File: config.mk
export PLATFORM = ihp-sg13g2
export DESIGN_NAME = bcd_conv_arbiter
export DESIGN_NICKNAME = d
export VERILOG_FILES = /design/src/rtl/bcd_conv_arbiter.sv
export SDC_FILE = /design/constraint.sdc
export NUM_CORES = 1
export LEC_CHECK = 0
export ABC_AREA = 1
export ABC_CLOCK_PERIOD_IN_PS = 1100
export BUFFER_PORTS_ARGS = -buffer_cell sg13g2_buf_2
export CORE_MARGIN = 25
export CORE_UTILIZATION = 50
export DETAILED_ROUTE_END_ITERATION = 6
export HOLD_SLACK_MARGIN = 0.06
export PLACE_DENSITY = 0.88
export SLEW_MARGIN = 10
export SYNTH_ARGS = -nofsm -noshare
export SYNTH_HDL_FRONTEND = slang
export SYNTH_SLANG_ARGS = --single-unit
File: constraint.sdc
create_clock -name clk -period 1.1 [get_ports clk]
set_input_delay 0.165 -clock clk [delete_from_list [all_inputs] [get_ports clk]]
set_output_delay 0.165 -clock clk [all_outputs]
set_load 0.02 [all_outputs]
File: src/rtl/bcd_conv_arbiter.sv
// Round-robin sequencer sharing one bin2BCD converter among N_REQ requesters.
// One conversion in flight at a time; a hung converter is aborted after TIMEOUT cycles.
module bcd_conv_arbiter #(
  parameter int N_REQ   = 2,
  parameter int BIN_W   = 12,
  parameter int BCD_W   = 16,
  parameter int TIMEOUT = 64
) (
  input  logic                   clk,
  input  logic                   rst,
  input  logic [N_REQ-1:0]       req,
  input  logic [N_REQ*BIN_W-1:0] bin_in,
  output logic [N_REQ-1:0]       grant,
  output logic [N_REQ-1:0]       done,
  output logic [BCD_W-1:0]       bcd_out,
  output logic                   conv_en,
  output logic [BIN_W-1:0]       conv_bin,
  input  logic [BCD_W-1:0]       conv_bcd,
  input  logic                   conv_rdy,
  output logic                   busy,
  output logic                   timeout_err
);
  localparam int PW = $clog2(N_REQ);
  localparam int TW = $clog2(TIMEOUT);

  typedef enum logic [1:0] {S_IDLE, S_ISSUE, S_WAIT, S_DONE} state_t;

  state_t             state_q, state_d;
  logic [N_REQ-1:0]   grant_q, grant_d;
  logic [PW-1:0]      ptr_q, ptr_d, win;
  logic               any_req;
  logic [BIN_W-1:0]   conv_bin_q, conv_bin_d;
  logic [BCD_W-1:0]   bcd_out_q, bcd_out_d;
  logic               rdy_q, rdy_d, rdy_edge, tmo_hit;
  logic [TW-1:0]      timer_q, timer_d;
  logic               timeout_err_q, timeout_err_d;
  logic [BIN_W-1:0]   bin_arr [N_REQ];

  for (genvar g = 0; g < N_REQ; g++) begin : g_slice
    assign bin_arr[g] = bin_in[g*BIN_W +: BIN_W];
  end

  // Scan from ptr+1 with wrap so the last winner has lowest priority.
  always_comb begin : arb
    logic [PW:0] cand;
    cand    = '0;
    win     = ptr_q;
    any_req = 1'b0;
    for (int k = 1; k <= N_REQ; k++) begin
      cand = {1'b0, ptr_q} + (PW+1)'(k);
      if (cand >= (PW+1)'(N_REQ)) cand = cand - (PW+1)'(N_REQ);
      if (!any_req && req[cand[PW-1:0]]) begin
        any_req = 1'b1;
        win     = cand[PW-1:0];
      end
    end
  end

  // rdy_q tracks conv_rdy every cycle, so a level already high at ISSUE is no edge.
  assign rdy_edge = conv_rdy & ~rdy_q;
  assign tmo_hit  = (timer_q == TW'(TIMEOUT-1));

  always_comb begin : next_state
    state_d = state_q;
    case (state_q)
      S_IDLE:  if (any_req) state_d = S_ISSUE;
      S_ISSUE: state_d = S_WAIT;
      S_WAIT:  if (rdy_edge || tmo_hit) state_d = S_DONE;
      S_DONE:  state_d = S_IDLE;
      default: state_d = S_IDLE;
    endcase
  end

  always_comb begin : datapath
    grant_d       = grant_q;
    ptr_d         = ptr_q;
    conv_bin_d    = conv_bin_q;
    bcd_out_d     = bcd_out_q;
    rdy_d         = conv_rdy;
    timer_d       = timer_q;
    timeout_err_d = timeout_err_q;
    case (state_q)
      S_IDLE: if (any_req) begin
        grant_d      = '0;
        grant_d[win] = 1'b1;
        ptr_d        = win;
        conv_bin_d   = bin_arr[win];
      end
      S_ISSUE: timer_d = '0;
      S_WAIT: begin
        if (rdy_edge)     bcd_out_d     = conv_bcd;
        else if (tmo_hit) timeout_err_d = 1'b1;
        else              timer_d       = timer_q + TW'(1);
      end
      S_DONE:  grant_d = '0;
      default: grant_d = '0;
    endcase
  end

  always_ff @(posedge clk) begin
    if (rst) begin
      state_q       <= S_IDLE;
      grant_q       <= '0;
      ptr_q         <= PW'(N_REQ-1);
      conv_bin_q    <= '0;
      bcd_out_q     <= '0;
      rdy_q         <= 1'b1;
      timer_q       <= '0;
      timeout_err_q <= 1'b0;
    end else begin
      state_q       <= state_d;
      grant_q       <= grant_d;
      ptr_q         <= ptr_d;
      conv_bin_q    <= conv_bin_d;
      bcd_out_q     <= bcd_out_d;
      rdy_q         <= rdy_d;
      timer_q       <= timer_d;
      timeout_err_q <= timeout_err_d;
    end
  end

  always_comb begin : outputs
    conv_en = (state_q == S_ISSUE);
    busy    = (state_q != S_IDLE);
    done    = (state_q == S_DONE) ? grant_q : '0;
  end

  assign grant       = grant_q;
  assign bcd_out     = bcd_out_q;
  assign conv_bin    = conv_bin_q;
  assign timeout_err = timeout_err_q;

endmodule

# [Word-level counts from Yosys, hierarchy flattened]
# Index checks and enable logic that the tools add are counted.
[word_totals] regBits=41
[op_classes] magnitude_cmp=7 reduce_logical=14 muxes=24 bitwise=4 n_addsub=5 n_eq_ne=8
[ops] cell="12-bit two-way mux" count=3
[ops] cell="6-bit two-way mux" count=2
[ops] cell="6-bit one-hot mux with 2 select lines" count=1
[ops] cell="1-bit two-way mux" count=11
[ops] cell="2-bit two-way mux" count=4
[ops] cell="2-bit != test, second input constant" count=4
[ops] cell="2-bit one-hot mux with 4 select lines" count=1
[ops] cell="2-bit AND reduction" count=4
[ops] cell="6-bit by 1-bit adder with 6-bit output, second input constant" count=1
[ops] cell="6-bit == test, second input constant" count=1
[ops] cell="2-bit >= comparator, second input constant" count=3
[ops] cell="1-bit by 2-bit < comparator with 1-bit output, second input constant" count=3
[ops] cell="3-bit AND reduction" count=2
[ops] cell="2-bit nonzero test" count=3
[ops] cell="2-bit == test, second input constant" count=2
[ops] cell="2-bit one-hot mux with 2 select lines" count=1
[ops] cell="1-bit by 1-bit adder with 2-bit output, second input constant" count=1
[ops] cell="1-bit by 2-bit adder with 2-bit output, second input constant" count=1
[ops] cell="2-bit by 1-bit == test with 1-bit output, second input constant" count=1
[ops] cell="1-bit logical AND" count=2
[ops] cell="2-bit logical NOT" count=1
[ops] cell="1-bit NOT" count=2
[ops] cell="1-bit NOT with 2-bit output" count=1
[ops] cell="1-bit subtractor, second input constant" count=2
[ops] cell="other kinds (5)" count=5

# [Depth between registers and ports, before layout]
# Gate-level depths: netlist of run 1.
[depth] word_depth=15 mapped_depth=7

# [Least setup slack after synthesis of run 1]
# OpenSTA, ideal clock, no wires.
[synth_path] kind="flip-flop to flip-flop" startpoint="register state_q[0]" endpoint="register timer_q[1]" setup_slack_ns=0.222 path_stages_with_launch=7 n_path_buf=0 arrival_ns=0.752 path_cell_list="dfrbpq_1 > inv_1 > nor2_1 > inv_1 > nand2_2 > nand2_1 > a21oi_1"
[synth_via] elab_chain_len=3
[synth_lines] item="start: declaration" line_no="28" rtl="state_t state_q, state_d;"
[synth_lines] item="start signal: assignment" line_no="111" rtl="state_q <= state_d;"
[synth_lines] item="2-bit by 1-bit == test with 1-bit output (*)"
[synth_lines] item="named net conv_en" line_no="16" rtl="output logic conv_en,"
[synth_lines] item="2-bit nonzero test (no source line)"
[synth_lines] item="3-bit AND reduction (no source line)"
[synth_lines] item="end signal: assignment" line_no="117" rtl="timer_q <= timer_d;"
[synth_lines] item="end: declaration" line_no="35" rtl="logic [TW-1:0] timer_q, timer_d;"
# Mark *: on every way through the listed nets, which the timed path passes. The rest lies on a longest branch.
# A chain may end at the register's enable or synchronous reset.

# [Final worst setup path of run 1]
[layout_path] startpoint="register timer_q[0]" endpoint="register state_q[0]"
[layout_via] elab_chain_len=4
[layout_lines] item="6-bit == test" line_no="61" rtl="assign tmo_hit = (timer_q == TW'(TIMEOUT-1));"
[layout_lines] item="1-bit logical OR" line_no="68" rtl="S_WAIT: if (rdy_edge || tmo_hit) state_d = S_DONE;"
[layout_lines] item="2-bit != test (no source line)"
[layout_lines] item="2-bit AND reduction (no source line)"
# No other way between the ends.

==> flow_metrics.py, run 1 <==
metrics = {
    "outcome": {
        "outcome": "finished, final reports clean",
    },
    "synth": {
        "yosysWarningCount": 1,
        "synth.area.top_cells": "dfrbpq_1 (58%), a21oi_1 (10%), nand2_1 (5.0%), o21ai_1 (5.0%), inv_1 (4.6%)",
        "synth_cell_types": 21,
        "ys_seq_area_share_pct": 58.06,
        "synth-seq-cells": 41,
        "synth.cell_area_mm2": 0.003460,
        "syn_inst": 210,
        "yosysTopAreaCell": "dfrbpq_1",
        "synth_top_area_share_pct": 58.06,
        "syn_area_per_cell_um2": 16.48,
        "synthFlopType": "dfrbpq_1",
    },
    "hold_path": {
        "hold_depth": 2,
        "min_path_type": "input pin to flop",
        "hold_end": "conv_bin[0]$_SDFFE_PP0P_",
        "worstHoldStart": "rst",
    },
    "final_layout": {
        "n_antenna_cell": 0,
        "drive_above_1_share_pct": 28.65,
        "final_cells": 356,
        "num-fill-cells": 313,
        "register_area_mm2": 0.002009,
        "finalCoreUtilization_pct": 71.43,
        "multi_input_area_mm2": 0.001159,
        "fin_nets": 396,
        "synthToLayoutAreaGrowth_pct": 35.29,
    },
    "global_route": {
        "antenna_found_initial": 0,
        "grt_pass1_wl_um": 11640,
        "grt_start_max_net_pins": 9,
        "grt_usage_pct": 6.037,
        "grt.overflow.total": 0,
        "grt_pass1_vias": 1760,
    },
    "clock_network": {
        "cts_buffers": 9,
        "cts_max_level": 3,
        "tritoncts": "built",
        "cts-root-buf": "buf_4",
        "clock-sinks": 41,
        "hold_buffers": 0,
        "cts_max_path_buffers": 2,
        "clkTransAtPathRegs_ns": 0.05,
        "clk_latency_ns": 0.22,
    },
    "sta": {
        "fmax_ghz": 1.004,
        "fin_skew_ns": 0.003483,
        "rsz0062_at_grt": "no",
        "finalHoldViolCount": 0,
        "fin_ws_ns": 0.1043,
        "tightest_slew_ns": 0.1826,
        "period_minus_slack_ns": 0.9957,
        "max_slew_margin_pct": 92.72,
        "drv_slew": 0,
        "setup_violations": 0,
        "setup-tns-final_ns": 0,
        "finalCritPeriodShare_pct": 90.52,
        "drv_fanout": 0,
    },
    "critical_path": {
        "r2r_cells": 7,
        "crit_path_top_delay_cell": "dfrbpq_1",
        "worst_ep_arrival_time_ns": 1.09,
        "crit_path_start": "timer_q[0]$_SDFFE_PP0P_",
        "crit_chain": "nand2_2 > nor3_2 > nand3_1 > nand2_2 > buf_1 > o21ai_1 > nor3_1",
        "crit_type": "flop to flop",
        "cp-start-kind": "flop",
        "timing.rr.end": "state_q[0]$_SDFFE_PP0P_",
        "worst-path-max-fanout": 7,
        "reg2reg_setup_slack_ns": 0.10,
        "crit_path_frequent_cell": "nand2_2",
        "slowest_delay_ns": 0.22,
        "cp_data_required_time_ns": 1.19,
        "worst_setup_path_end_kind": "flop",
        "r2r_start": "timer_q[0]$_SDFFE_PP0P_",
    },
    "floorplan": {
        "io_pins": 80,
        "core_area_mm2": 0.006554,
        "taps": 0,
        "die_y_um": 133.2,
        "die_area_mm2": 0.01774,
        "die_w_um": 133.2,
        "num_rows": 21,
        "initial_utilization_pct": 52.80,
    },
    "drt": {
        "drc": 0,
        "viasPerCell": 4.916,
        "dr.first_iter.drc_count": 71,
        "ant_nets": 0,
        "num_vias": 1750,
        "avgRoutedWirePerCell_um": 22.06,
        "wl_um": 7852,
        "firstDrtPassIters": 4,
    },
    "power": {
        "p_leak_nw": 143.2,
        "worst_ir_drop_vdd_mv": 5.064,
        "power_density_mw_per_mm2": 702.2,
        "finalPower_mw": 3.287,
    },
    "place": {
        "pre_cts_ws_ns": 0.06653,
        "portBuffers": 79,
        "dp.cells": 334,
        "dp_hpwl_um": 6522,
        "gp_congestion": 0.5480,
    },
    "job": {
        "max_cap_viol_count": 0,
    },
}
## per-stage QoR
stage	cell area, um^2	hold slack (ns)
detailed placement	4465	0.2773
global route	4681	0.1014
CTS	4634	0.09762
finish	4681	0.1014
floorplan	3750	0.2683
global placement	4465	0.2745
## synthesized netlist by cell type, types with 2 or more instances
cell type	count
dfrbpq_1	41
a21oi_1	39
inv_1	29
nand2_1	24
o21ai_1	19
a22oi_1	12
nor2_1	9
nand2_2	6
nand3_1	6
nor3_1	5
buf_1	4
buf_2	3
buf_8	3
nor2_2	2
nor2b_1	2
## flip-flops by register name, indices dropped and copies added, names as in the netlist
signal	cells
bcd_out	16
conv_bin	12
grant	2
ptr_q	1
rdy_q	1
state_q	2
timeout_err	1
timer_q	6
## where the power goes
| group | switching, mW | total, mW | internal (mW) |
|---|---|---|---|
| Sequential | 0.0400 | 2.18 | 2.14 |
| Clock | 0.339 | 0.659 | 0.319 |
| Combinational | 0.269 | 0.453 | 0.183 |
## how the worst max path moves through the flow
stage | slack (ns) | to
floorplan | 0.22 | timer_q[1]$_SDFFE_PP0P_
global placement | 0.12 | bcd_out[6]$_SDFFE_PP0P_
detailed placement | 0.07 | conv_bin[6]$_SDFFE_PP0P_
CTS | 0.05 | conv_bin[9]$_SDFFE_PP0P_
global route | 0.002 | bcd_out[12]$_SDFFE_PP0P_
finish | 0.10 | state_q[0]$_SDFFE_PP0P_
## area by class of cell
cell class              count  area share, %
inverters                  29          3.372
clock inverters             7         0.8140
repair buffers            100          18.99
multi-input cells         129          24.77
tie cells                  41          6.357
clock buffers               9          2.791
flip-flops and latches     41          42.91
## metal layers
metal / routed length (um) / track usage (%)
Metal4: 176 / 0
Metal5: 0 / 0
Metal3: 2755 / 7.867
Metal2: 4921 / 17.42
## cells by family after synthesis
| family | Yosys count | share of synthesized area [%] |
|---|---|---|
| AND/OR/NAND/NOR | 59 | 14.53 |
| buffers and inverters | 39 | 8.234 |
| other | 1 | 0.2098 |
| flip-flops | 41 | 58.06 |
| AO/OA/AOI/OAI | 70 | 18.97 |
## critical path, delay by kind of cell, from the launching register on
kind	cells	cell delay, ns
AND/OR/NAND/NOR	5	0.50
AO/OA/AOI/OAI	1	0.05
buffers and inverters	1	0.09
flip-flops	1	0.22
## what timing repair did
| action | 4_1_cts | 5_1_grt |
|---|---|---|
| setup buffers | 0 | 6 |
| endpoints found under the setup margin | 0 | 12 |
| resized for setup | 0 | 2 |
## cell usage in the layout, fill, tap and decap left out
| cell type | instances |
|---|---|
| inv_1 | 36 |
| nor2_1 | 9 |
| nand2_2 | 6 |
| nand3_1 | 6 |
| nor2b_2 | 1 |
| nor3_1 | 5 |
| nand2b_1 | 1 |
| buf_1 | 18 |
| tiehi | 41 |
| nor3_2 | 1 |
| nor2_2 | 2 |
| dfrbpq_1 | 41 |
| buf_8 | 1 |
| o21ai_1 | 19 |
| a21oi_1 | 39 |
| a22oi_1 | 12 |
| buf_2 | 81 |
| nand2_1 | 24 |
| buf_4 | 9 |
| or2_2 | 1 |
| and2_1 | 1 |
| nor2b_1 | 2 |
No activity file was read; power rests on OpenSTA's default activity.
==> inputs of run 2 (changes only) <==
--- a/config.mk
+++ b/config.mk
@@ -8,11 +8,14 @@
 export ABC_AREA = 1
 export ABC_CLOCK_PERIOD_IN_PS = 1100
 export BUFFER_PORTS_ARGS = -buffer_cell sg13g2_buf_2
+export CELL_PAD_IN_SITES_DETAIL_PLACEMENT = 0
+export CELL_PAD_IN_SITES_GLOBAL_PLACEMENT = 1
 export CORE_MARGIN = 25
-export CORE_UTILIZATION = 50
+export CORE_UTILIZATION = 38
 export DETAILED_ROUTE_END_ITERATION = 6
+export GPL_TIMING_DRIVEN = 1
 export HOLD_SLACK_MARGIN = 0.06
-export PLACE_DENSITY = 0.88
+export PLACE_DENSITY = 0.87
 export SLEW_MARGIN = 10
 export SYNTH_ARGS = -nofsm -noshare
 export SYNTH_HDL_FRONTEND = slang
==> constraint.sdc (replaced) <==
create_clock -name clk -period 1.1 [get_ports clk]
set_input_delay 0.22 -clock clk [delete_from_list [all_inputs] [get_ports clk]]
set_output_delay 0.22 -clock clk [all_outputs]
set_load 0.02 [all_outputs]
==> run 2 against run 1 <==
Effect of this change: combinational power is 2% higher; critical path type is now flop to output port; largest cell class unchanged; largest power group unchanged; sequential power is essentially flat; global-route usage is 0.77 points lower; core utilization is 17 points lower; clock skew fell by 0.0013 ns; power up 0.69%; register-to-register slack gained 0.02 ns.
==> flow_metrics.py, run 2 (synthesis gave the netlist of run 1 again) <==
metrics = {
    "outcome": {
        "outcome": "finished, final reports clean",
    },
    "sta": {
        "rsz0062_at_grt": "no",
        "setup_violations": 0,
        "finalCritPeriodShare_pct": 89.74,
        "fmax_ghz": 1.013,
        "setup-tns-final_ns": 0,
        "max_slew_margin_pct": 93.75,
        "tightest_slew_ns": 0.1567,
        "finalHoldViolCount": 0,
        "period_minus_slack_ns": 0.9871,
        "fin_skew_ns": 0.002165,
        "drv_fanout": 0,
        "drv_slew": 0,
    },
    "critical_path": {
        "worst_ep_arrival_time_ns": 0.77,
        "worst-path-max-fanout": 4,
        "crit_chain": "nand2_1 > nor2b_1 > buf_2",
        "cp_data_required_time_ns": 0.88,
        "crit_type": "flop to output port",
        "worst_setup_path_end_kind": "output port",
        "cp-start-kind": "flop",
        "crit_path_top_delay_cell": "dfrbpq_1",
        "slowest_delay_ns": 0.23,
    },
    "clock_network": {
        "cts-root-buf": "buf_4",
        "cts_buffers": 9,
        "cts_max_level": 3,
        "postCtsSetupBuffers": 0,
        "tritoncts": "built",
        "cts_max_path_buffers": 2,
        "clkTransAtPathRegs_ns": 0.05,
        "cts_resized": 0,
        "clk_latency_ns": 0.22,
        "clock-sinks": 41,
        "hold_buffers": 0,
    },
    "global_route": {
        "grt_usage_pct": 5.264,
        "grt_pass1_vias": 1854,
        "grt_pass1_wl_um": 12070,
        "grt.overflow.total": 0,
        "grt_start_max_net_pins": 9,
        "antenna_found_initial": 0,
    },
    "floorplan": {
        "taps": 0,
        "initial_utilization_pct": 40.33,
        "core_area_mm2": 0.008578,
        "die_w_um": 145.4,
        "num_rows": 24,
        "die_y_um": 145.4,
        "io_pins": 80,
        "die_area_mm2": 0.02115,
    },
    "drt": {
        "avgRoutedWirePerCell_um": 22.60,
        "ant_nets": 0,
        "num_vias": 1777,
        "viasPerCell": 5.020,
        "wl_metal3_um": 2958,
        "route.metal4.wl_um": 171,
        "drc": 0,
        "wl_um": 7999,
        "dr.first_iter.drc_count": 93,
        "firstDrtPassIters": 4,
        "wl_metal2_um": 4869,
    },
    "final_layout": {
        "synthToLayoutAreaGrowth_pct": 35.76,
        "n_antenna_cell": 0,
        "design_area_mm2": 0.004697,
        "final_cell_mix": "buf_2 (80), dfrbpq_1 (41), tiehi (41), a21oi_1 (39), inv_1 (36)",
        "largest_register_ffs": 16,
        "drive_above_1_share_pct": 29.10,
        "num-fill-cells": 500,
        "fin_nets": 394,
        "final_common_cell": "buf_2",
    },
    "place": {
        "dp_hpwl_um": 6646,
        "portBuffers": 79,
        "placed_area_mm2": 0.004529,
        "gp_congestion": 0.5063,
    },
    "power": {
        "worst_ir_drop_vdd_mv": 6.925,
        "p_leak_nw": 262.4,
        "power_density_mw_per_mm2": 704.6,
    },
    "job": {
        "max_cap_viol_count": 0,
    },
    "hold_path": {
        "min_path_type": "input pin to flop",
    },
}
==> run 2: changes by cell type in the layout (fill, tap and decap cells not counted) <==
| cell | before | now |
|---|---|---|
| buf_8 | 1 | 3 |
| buf_2 | 81 | 80 |
| buf_1 | 18 | 15 |
==> run 2: final cells by class <==
class / instances / area [um^2] / share of cell area (%)
clock buffers: 9 / 130.6 / 2.781
clock inverters: 7 / 38.10 / 0.8111
inverters: 29 / 157.9 / 3.360
multi-input cells: 129 / 1159 / 24.68
flip-flops and latches: 41 / 2009 / 42.76
tie cells: 41 / 297.6 / 6.334
repair buffers: 98 / 905.4 / 19.27
==> run 2: routing by layer <==
layer	GRT usage (%)	part of all wire, %	vias to the layer above
Metal1	-	-	970
Metal2	14.60	61	780
Metal3	7.311	37	27
Metal5	0	0	-
Metal4	0	2.1	0
==> run 2: final timing paths <==
path | endpoint | slack [ns] | from | depth (start not counted)
max | done[1] | 0.11 | state_q[1]$_SDFFE_PP0P_ | 3
min reg2reg | bcd_out[4]$_SDFFE_PP0P_ | 0.29 | bcd_out[4]$_SDFFE_PP0P_ | 2
max reg2reg | timer_q[4]$_SDFFE_PP0P_ | 0.12 | state_q[0]$_SDFFE_PP0P_ | 7
min | conv_bin[0]$_SDFFE_PP0P_ | 0.17 | bin_in[12] | 3
==> run 2: critical path, delay by kind of cell (launching register included) <==
kind,cells,cell delay (ns)
flops,1,0.23
buf+inv,1,0.11
simple gates,2,0.20
==> run 2: where the power goes <==
| group | total [mW] | internal [mW] | switching [mW] |
|---|---|---|---|
| Combinational | 0.463 | 0.197 | 0.266 |
| Clock | 0.673 | 0.320 | 0.353 |
| Sequential | 2.17 | 2.13 | 0.0387 |
| Total | 3.31 | 2.65 | 0.658 |
==> run 2: stage by stage <==
step | hold WS (ns) | worst slack [ns] | instances | util (%) | power, mW
2_1_floorplan | 0.2748 | 0.2216 | 250 | - | 2.469
3_3_place_gp | 0.2755 | 0.08597 | 338 | 52.79 | 2.656
3_5_place_dp | 0.2781 | 0.08981 | 338 | 52.79 | 2.665
4_1_cts | 0.1585 | 0.09455 | 354 | 54.76 | 3.343
5_1_grt | 0.1473 | 0.006222 | 354 | 54.76 | 3.457
6_report | 0.1676 | 0.1129 | 354 | 54.76 | 3.310
==> inputs of run 3 (changes only) <==
--- a/config.mk
+++ b/config.mk
@@ -6,11 +6,10 @@
 export NUM_CORES = 1
 export LEC_CHECK = 0
 export ABC_AREA = 1
-export ABC_CLOCK_PERIOD_IN_PS = 1100
 export BUFFER_PORTS_ARGS = -buffer_cell sg13g2_buf_2
-export CELL_PAD_IN_SITES_DETAIL_PLACEMENT = 0
+export CELL_PAD_IN_SITES_DETAIL_PLACEMENT = 1
 export CELL_PAD_IN_SITES_GLOBAL_PLACEMENT = 1
-export CORE_MARGIN = 25
+export CORE_MARGIN = 35
 export CORE_UTILIZATION = 38
 export DETAILED_ROUTE_END_ITERATION = 6
 export GPL_TIMING_DRIVEN = 1
==> run 3 against run 2 <==
Effect of this change: via count grew 2.3%; wire length rose by 20%; fmax is 2.8% lower; critical endpoint is now timer_q[4]$_SDFFE_PP0P_; largest power group unchanged.
==> flow_metrics.py, run 3 (synthesis gave the netlist of run 1 again) <==
metrics = {
    "power": {
        "power_density_mw_per_mm2": 700.0,
        "finalPower_mw": 3.292,
        "p_leak_nw": 222.0,
        "worst_ir_drop_vdd_mv": 4.584,
    },
    "floorplan": {
        "die_y_um": 165.4,
        "io_pins": 80,
        "die_area_mm2": 0.02736,
        "core_area_mm2": 0.008622,
        "initial_utilization_pct": 40.13,
        "die_w_um": 165.4,
        "taps": 0,
        "num_rows": 24,
    },
    "sta": {
        "hold-worst-slack_ns": 0.1483,
        "fmax_ghz": 0.9851,
        "max_slew_margin_pct": 93.18,
        "finalCritPeriodShare_pct": 92.29,
        "drv_slew": 0,
        "tightest_slew_ns": 0.1711,
        "setup_violations": 0,
        "fin_ws_ns": 0.08483,
        "fin_skew_ns": 0.006477,
        "period_minus_slack_ns": 1.015,
        "finalHoldViolCount": 0,
        "drv_fanout": 0,
    },
    "global_route": {
        "grt_pass1_wl_um": 13960,
        "grt.overflow.total": 0,
        "grt_usage_pct": 4.760,
        "grt_pass1_vias": 1952,
        "grt_start_max_net_pins": 9,
        "antenna_found_initial": 0,
    },
    "drt": {
        "viasPerCell": 5.047,
        "drc": 0,
        "dr.first_iter.drc_count": 87,
        "firstDrtPassIters": 4,
        "route.metal4.wl_um": 417,
        "wl_um": 9565,
        "avgRoutedWirePerCell_um": 26.57,
        "wl_metal2_um": 5667,
        "ant_nets": 0,
        "wl_metal3_um": 3480,
        "num_vias": 1817,
    },
    "critical_path": {
        "cp-start-kind": "flop",
        "crit_path_top_delay_cell": "dfrbpq_1",
        "crit_chain": "nand2_2 > nor3_2 > nand3_1 > nand2_2 > buf_2 > nand3_1 > a21oi_1",
        "r2r_start": "timer_q[0]$_SDFFE_PP0P_",
        "reg2reg_setup_slack_ns": 0.08,
        "worst_setup_path_end_kind": "flop",
        "slowest_delay_ns": 0.22,
        "worst-path-max-fanout": 4,
        "crit_type": "flop to flop",
        "timing.rr.end": "timer_q[4]$_SDFFE_PP0P_",
        "worst_ep_arrival_time_ns": 1.11,
        "cp_data_required_time_ns": 1.20,
        "r2r_cells": 7,
    },
    "clock_network": {
        "cts_buffers": 9,
        "clkTransAtPathRegs_ns": 0.04,
        "cts-root-buf": "buf_4",
        "tritoncts": "built",
        "cts_max_path_buffers": 2,
        "hold_buffers": 0,
        "clock-sinks": 41,
        "cts_max_level": 3,
        "clk_latency_ns": 0.23,
    },
    "place": {
        "gp_congestion": 0.5394,
        "dp.cells": 339,
        "pre_cts_ws_ns": 0.06053,
        "portBuffers": 79,
        "dp_hpwl_um": 8155,
    },
    "outcome": {
        "outcome": "finished, final reports clean",
    },
    "hold_path": {
        "worstHoldStart": "rst",
        "min_path_type": "input pin to flop",
        "hold_end": "conv_bin[11]$_SDFFE_PP0P_",
        "hold_depth": 2,
    },
    "final_layout": {
        "final_cell_mix": "buf_2 (85), tiehi (41), dfrbpq_1 (40), a21oi_1 (39), inv_1 (36)",
        "num-fill-cells": 653,
        "fin_nets": 400,
        "register_area_mm2": 0.002010,
        "final_cells": 360,
        "n_antenna_cell": 0,
        "synthToLayoutAreaGrowth_pct": 35.92,
        "largest_register_ffs": 16,
        "drive_above_1_share_pct": 29.44,
        "final_common_cell": "buf_2",
        "multi_input_area_mm2": 0.001159,
    },
    "job": {
        "max_cap_viol_count": 0,
    },
}
[run 3: cell types whose count changed in the layout (fill, tap and decap cells not counted)]
cell / before / now
buf_2: 80 / 85
dfrbpq_1: 41 / 40
buf_8: 3 / 0
buf_1: 15 / 19
dfrbpq_2: 0 / 1
[run 3: metrics by stage]
stage	utilization (%)	TNS [ns]	instance area, um^2
final	54.55	0	4703
after global routing	54.55	-0.01586	4703
after CTS	54.04	0	4659
after detailed placement	52.08	0	4491
after global placement	52.08	0	4491
after floorplan	-	0	3750
[run 3: worst max-delay path: cells and delay by family (launching register included)]
kind / cells / cell delay (ns)
AOI/OAI and AO/OA: 1 / 0.10
buffers and inverters: 1 / 0.11
DFF: 1 / 0.22
and+or+nand+nor: 5 / 0.46
[run 3: final cells by class]
class	instances	share of cell area, %
clock inverters	7	0.8102
tie cells	41	6.327
clock buffers	9	2.778
inverters	29	3.356
multi-input cells	129	24.65
repair buffers	104	19.33
flip-flops and latches	41	42.75
[run 3: worst max path at each step]
stage,startpoint,end,slack (ns)
after CTS,state_q[0]$_SDFFE_PP0P_,bcd_out[9]$_SDFFE_PP0P_,0.04
after floorplan,state_q[0]$_SDFFE_PP0P_,timer_q[1]$_SDFFE_PP0P_,0.22
after global routing,state_q[0]$_SDFFE_PP0P_,bcd_out[6]$_SDFFE_PP0P_,-0.02
after global placement,conv_rdy,timer_q[4]$_SDFFE_PP0P_,0.12
final,timer_q[0]$_SDFFE_PP0P_,timer_q[4]$_SDFFE_PP0P_,0.08
after detailed placement,conv_rdy,bcd_out[9]$_SDFFE_PP0P_,0.06
[run 3: what timing repair did]
item                       in CTS  in global routing
setup buffers                   0                  5
setup endpoints to repair       0                 13
resized for setup               0                  3
[run 3: report_power, final]
part | internal, mW | total [mW] | switching, mW
Combinational | 0.175 | 0.447 | 0.272
Clock | 0.320 | 0.667 | 0.347
Sequential | 2.14 | 2.18 | 0.0412
Total | 2.63 | 3.29 | 0.661
[run 3: layer usage]
metal / track usage [%] / part of all wire [%] / vias up
Metal5: 0 / 0 / -
Metal4: 0 / 4.4 / 0
Metal1: - / - / 982
Metal3: 6.418 / 36 / 25
Metal2: 13.40 / 59 / 810
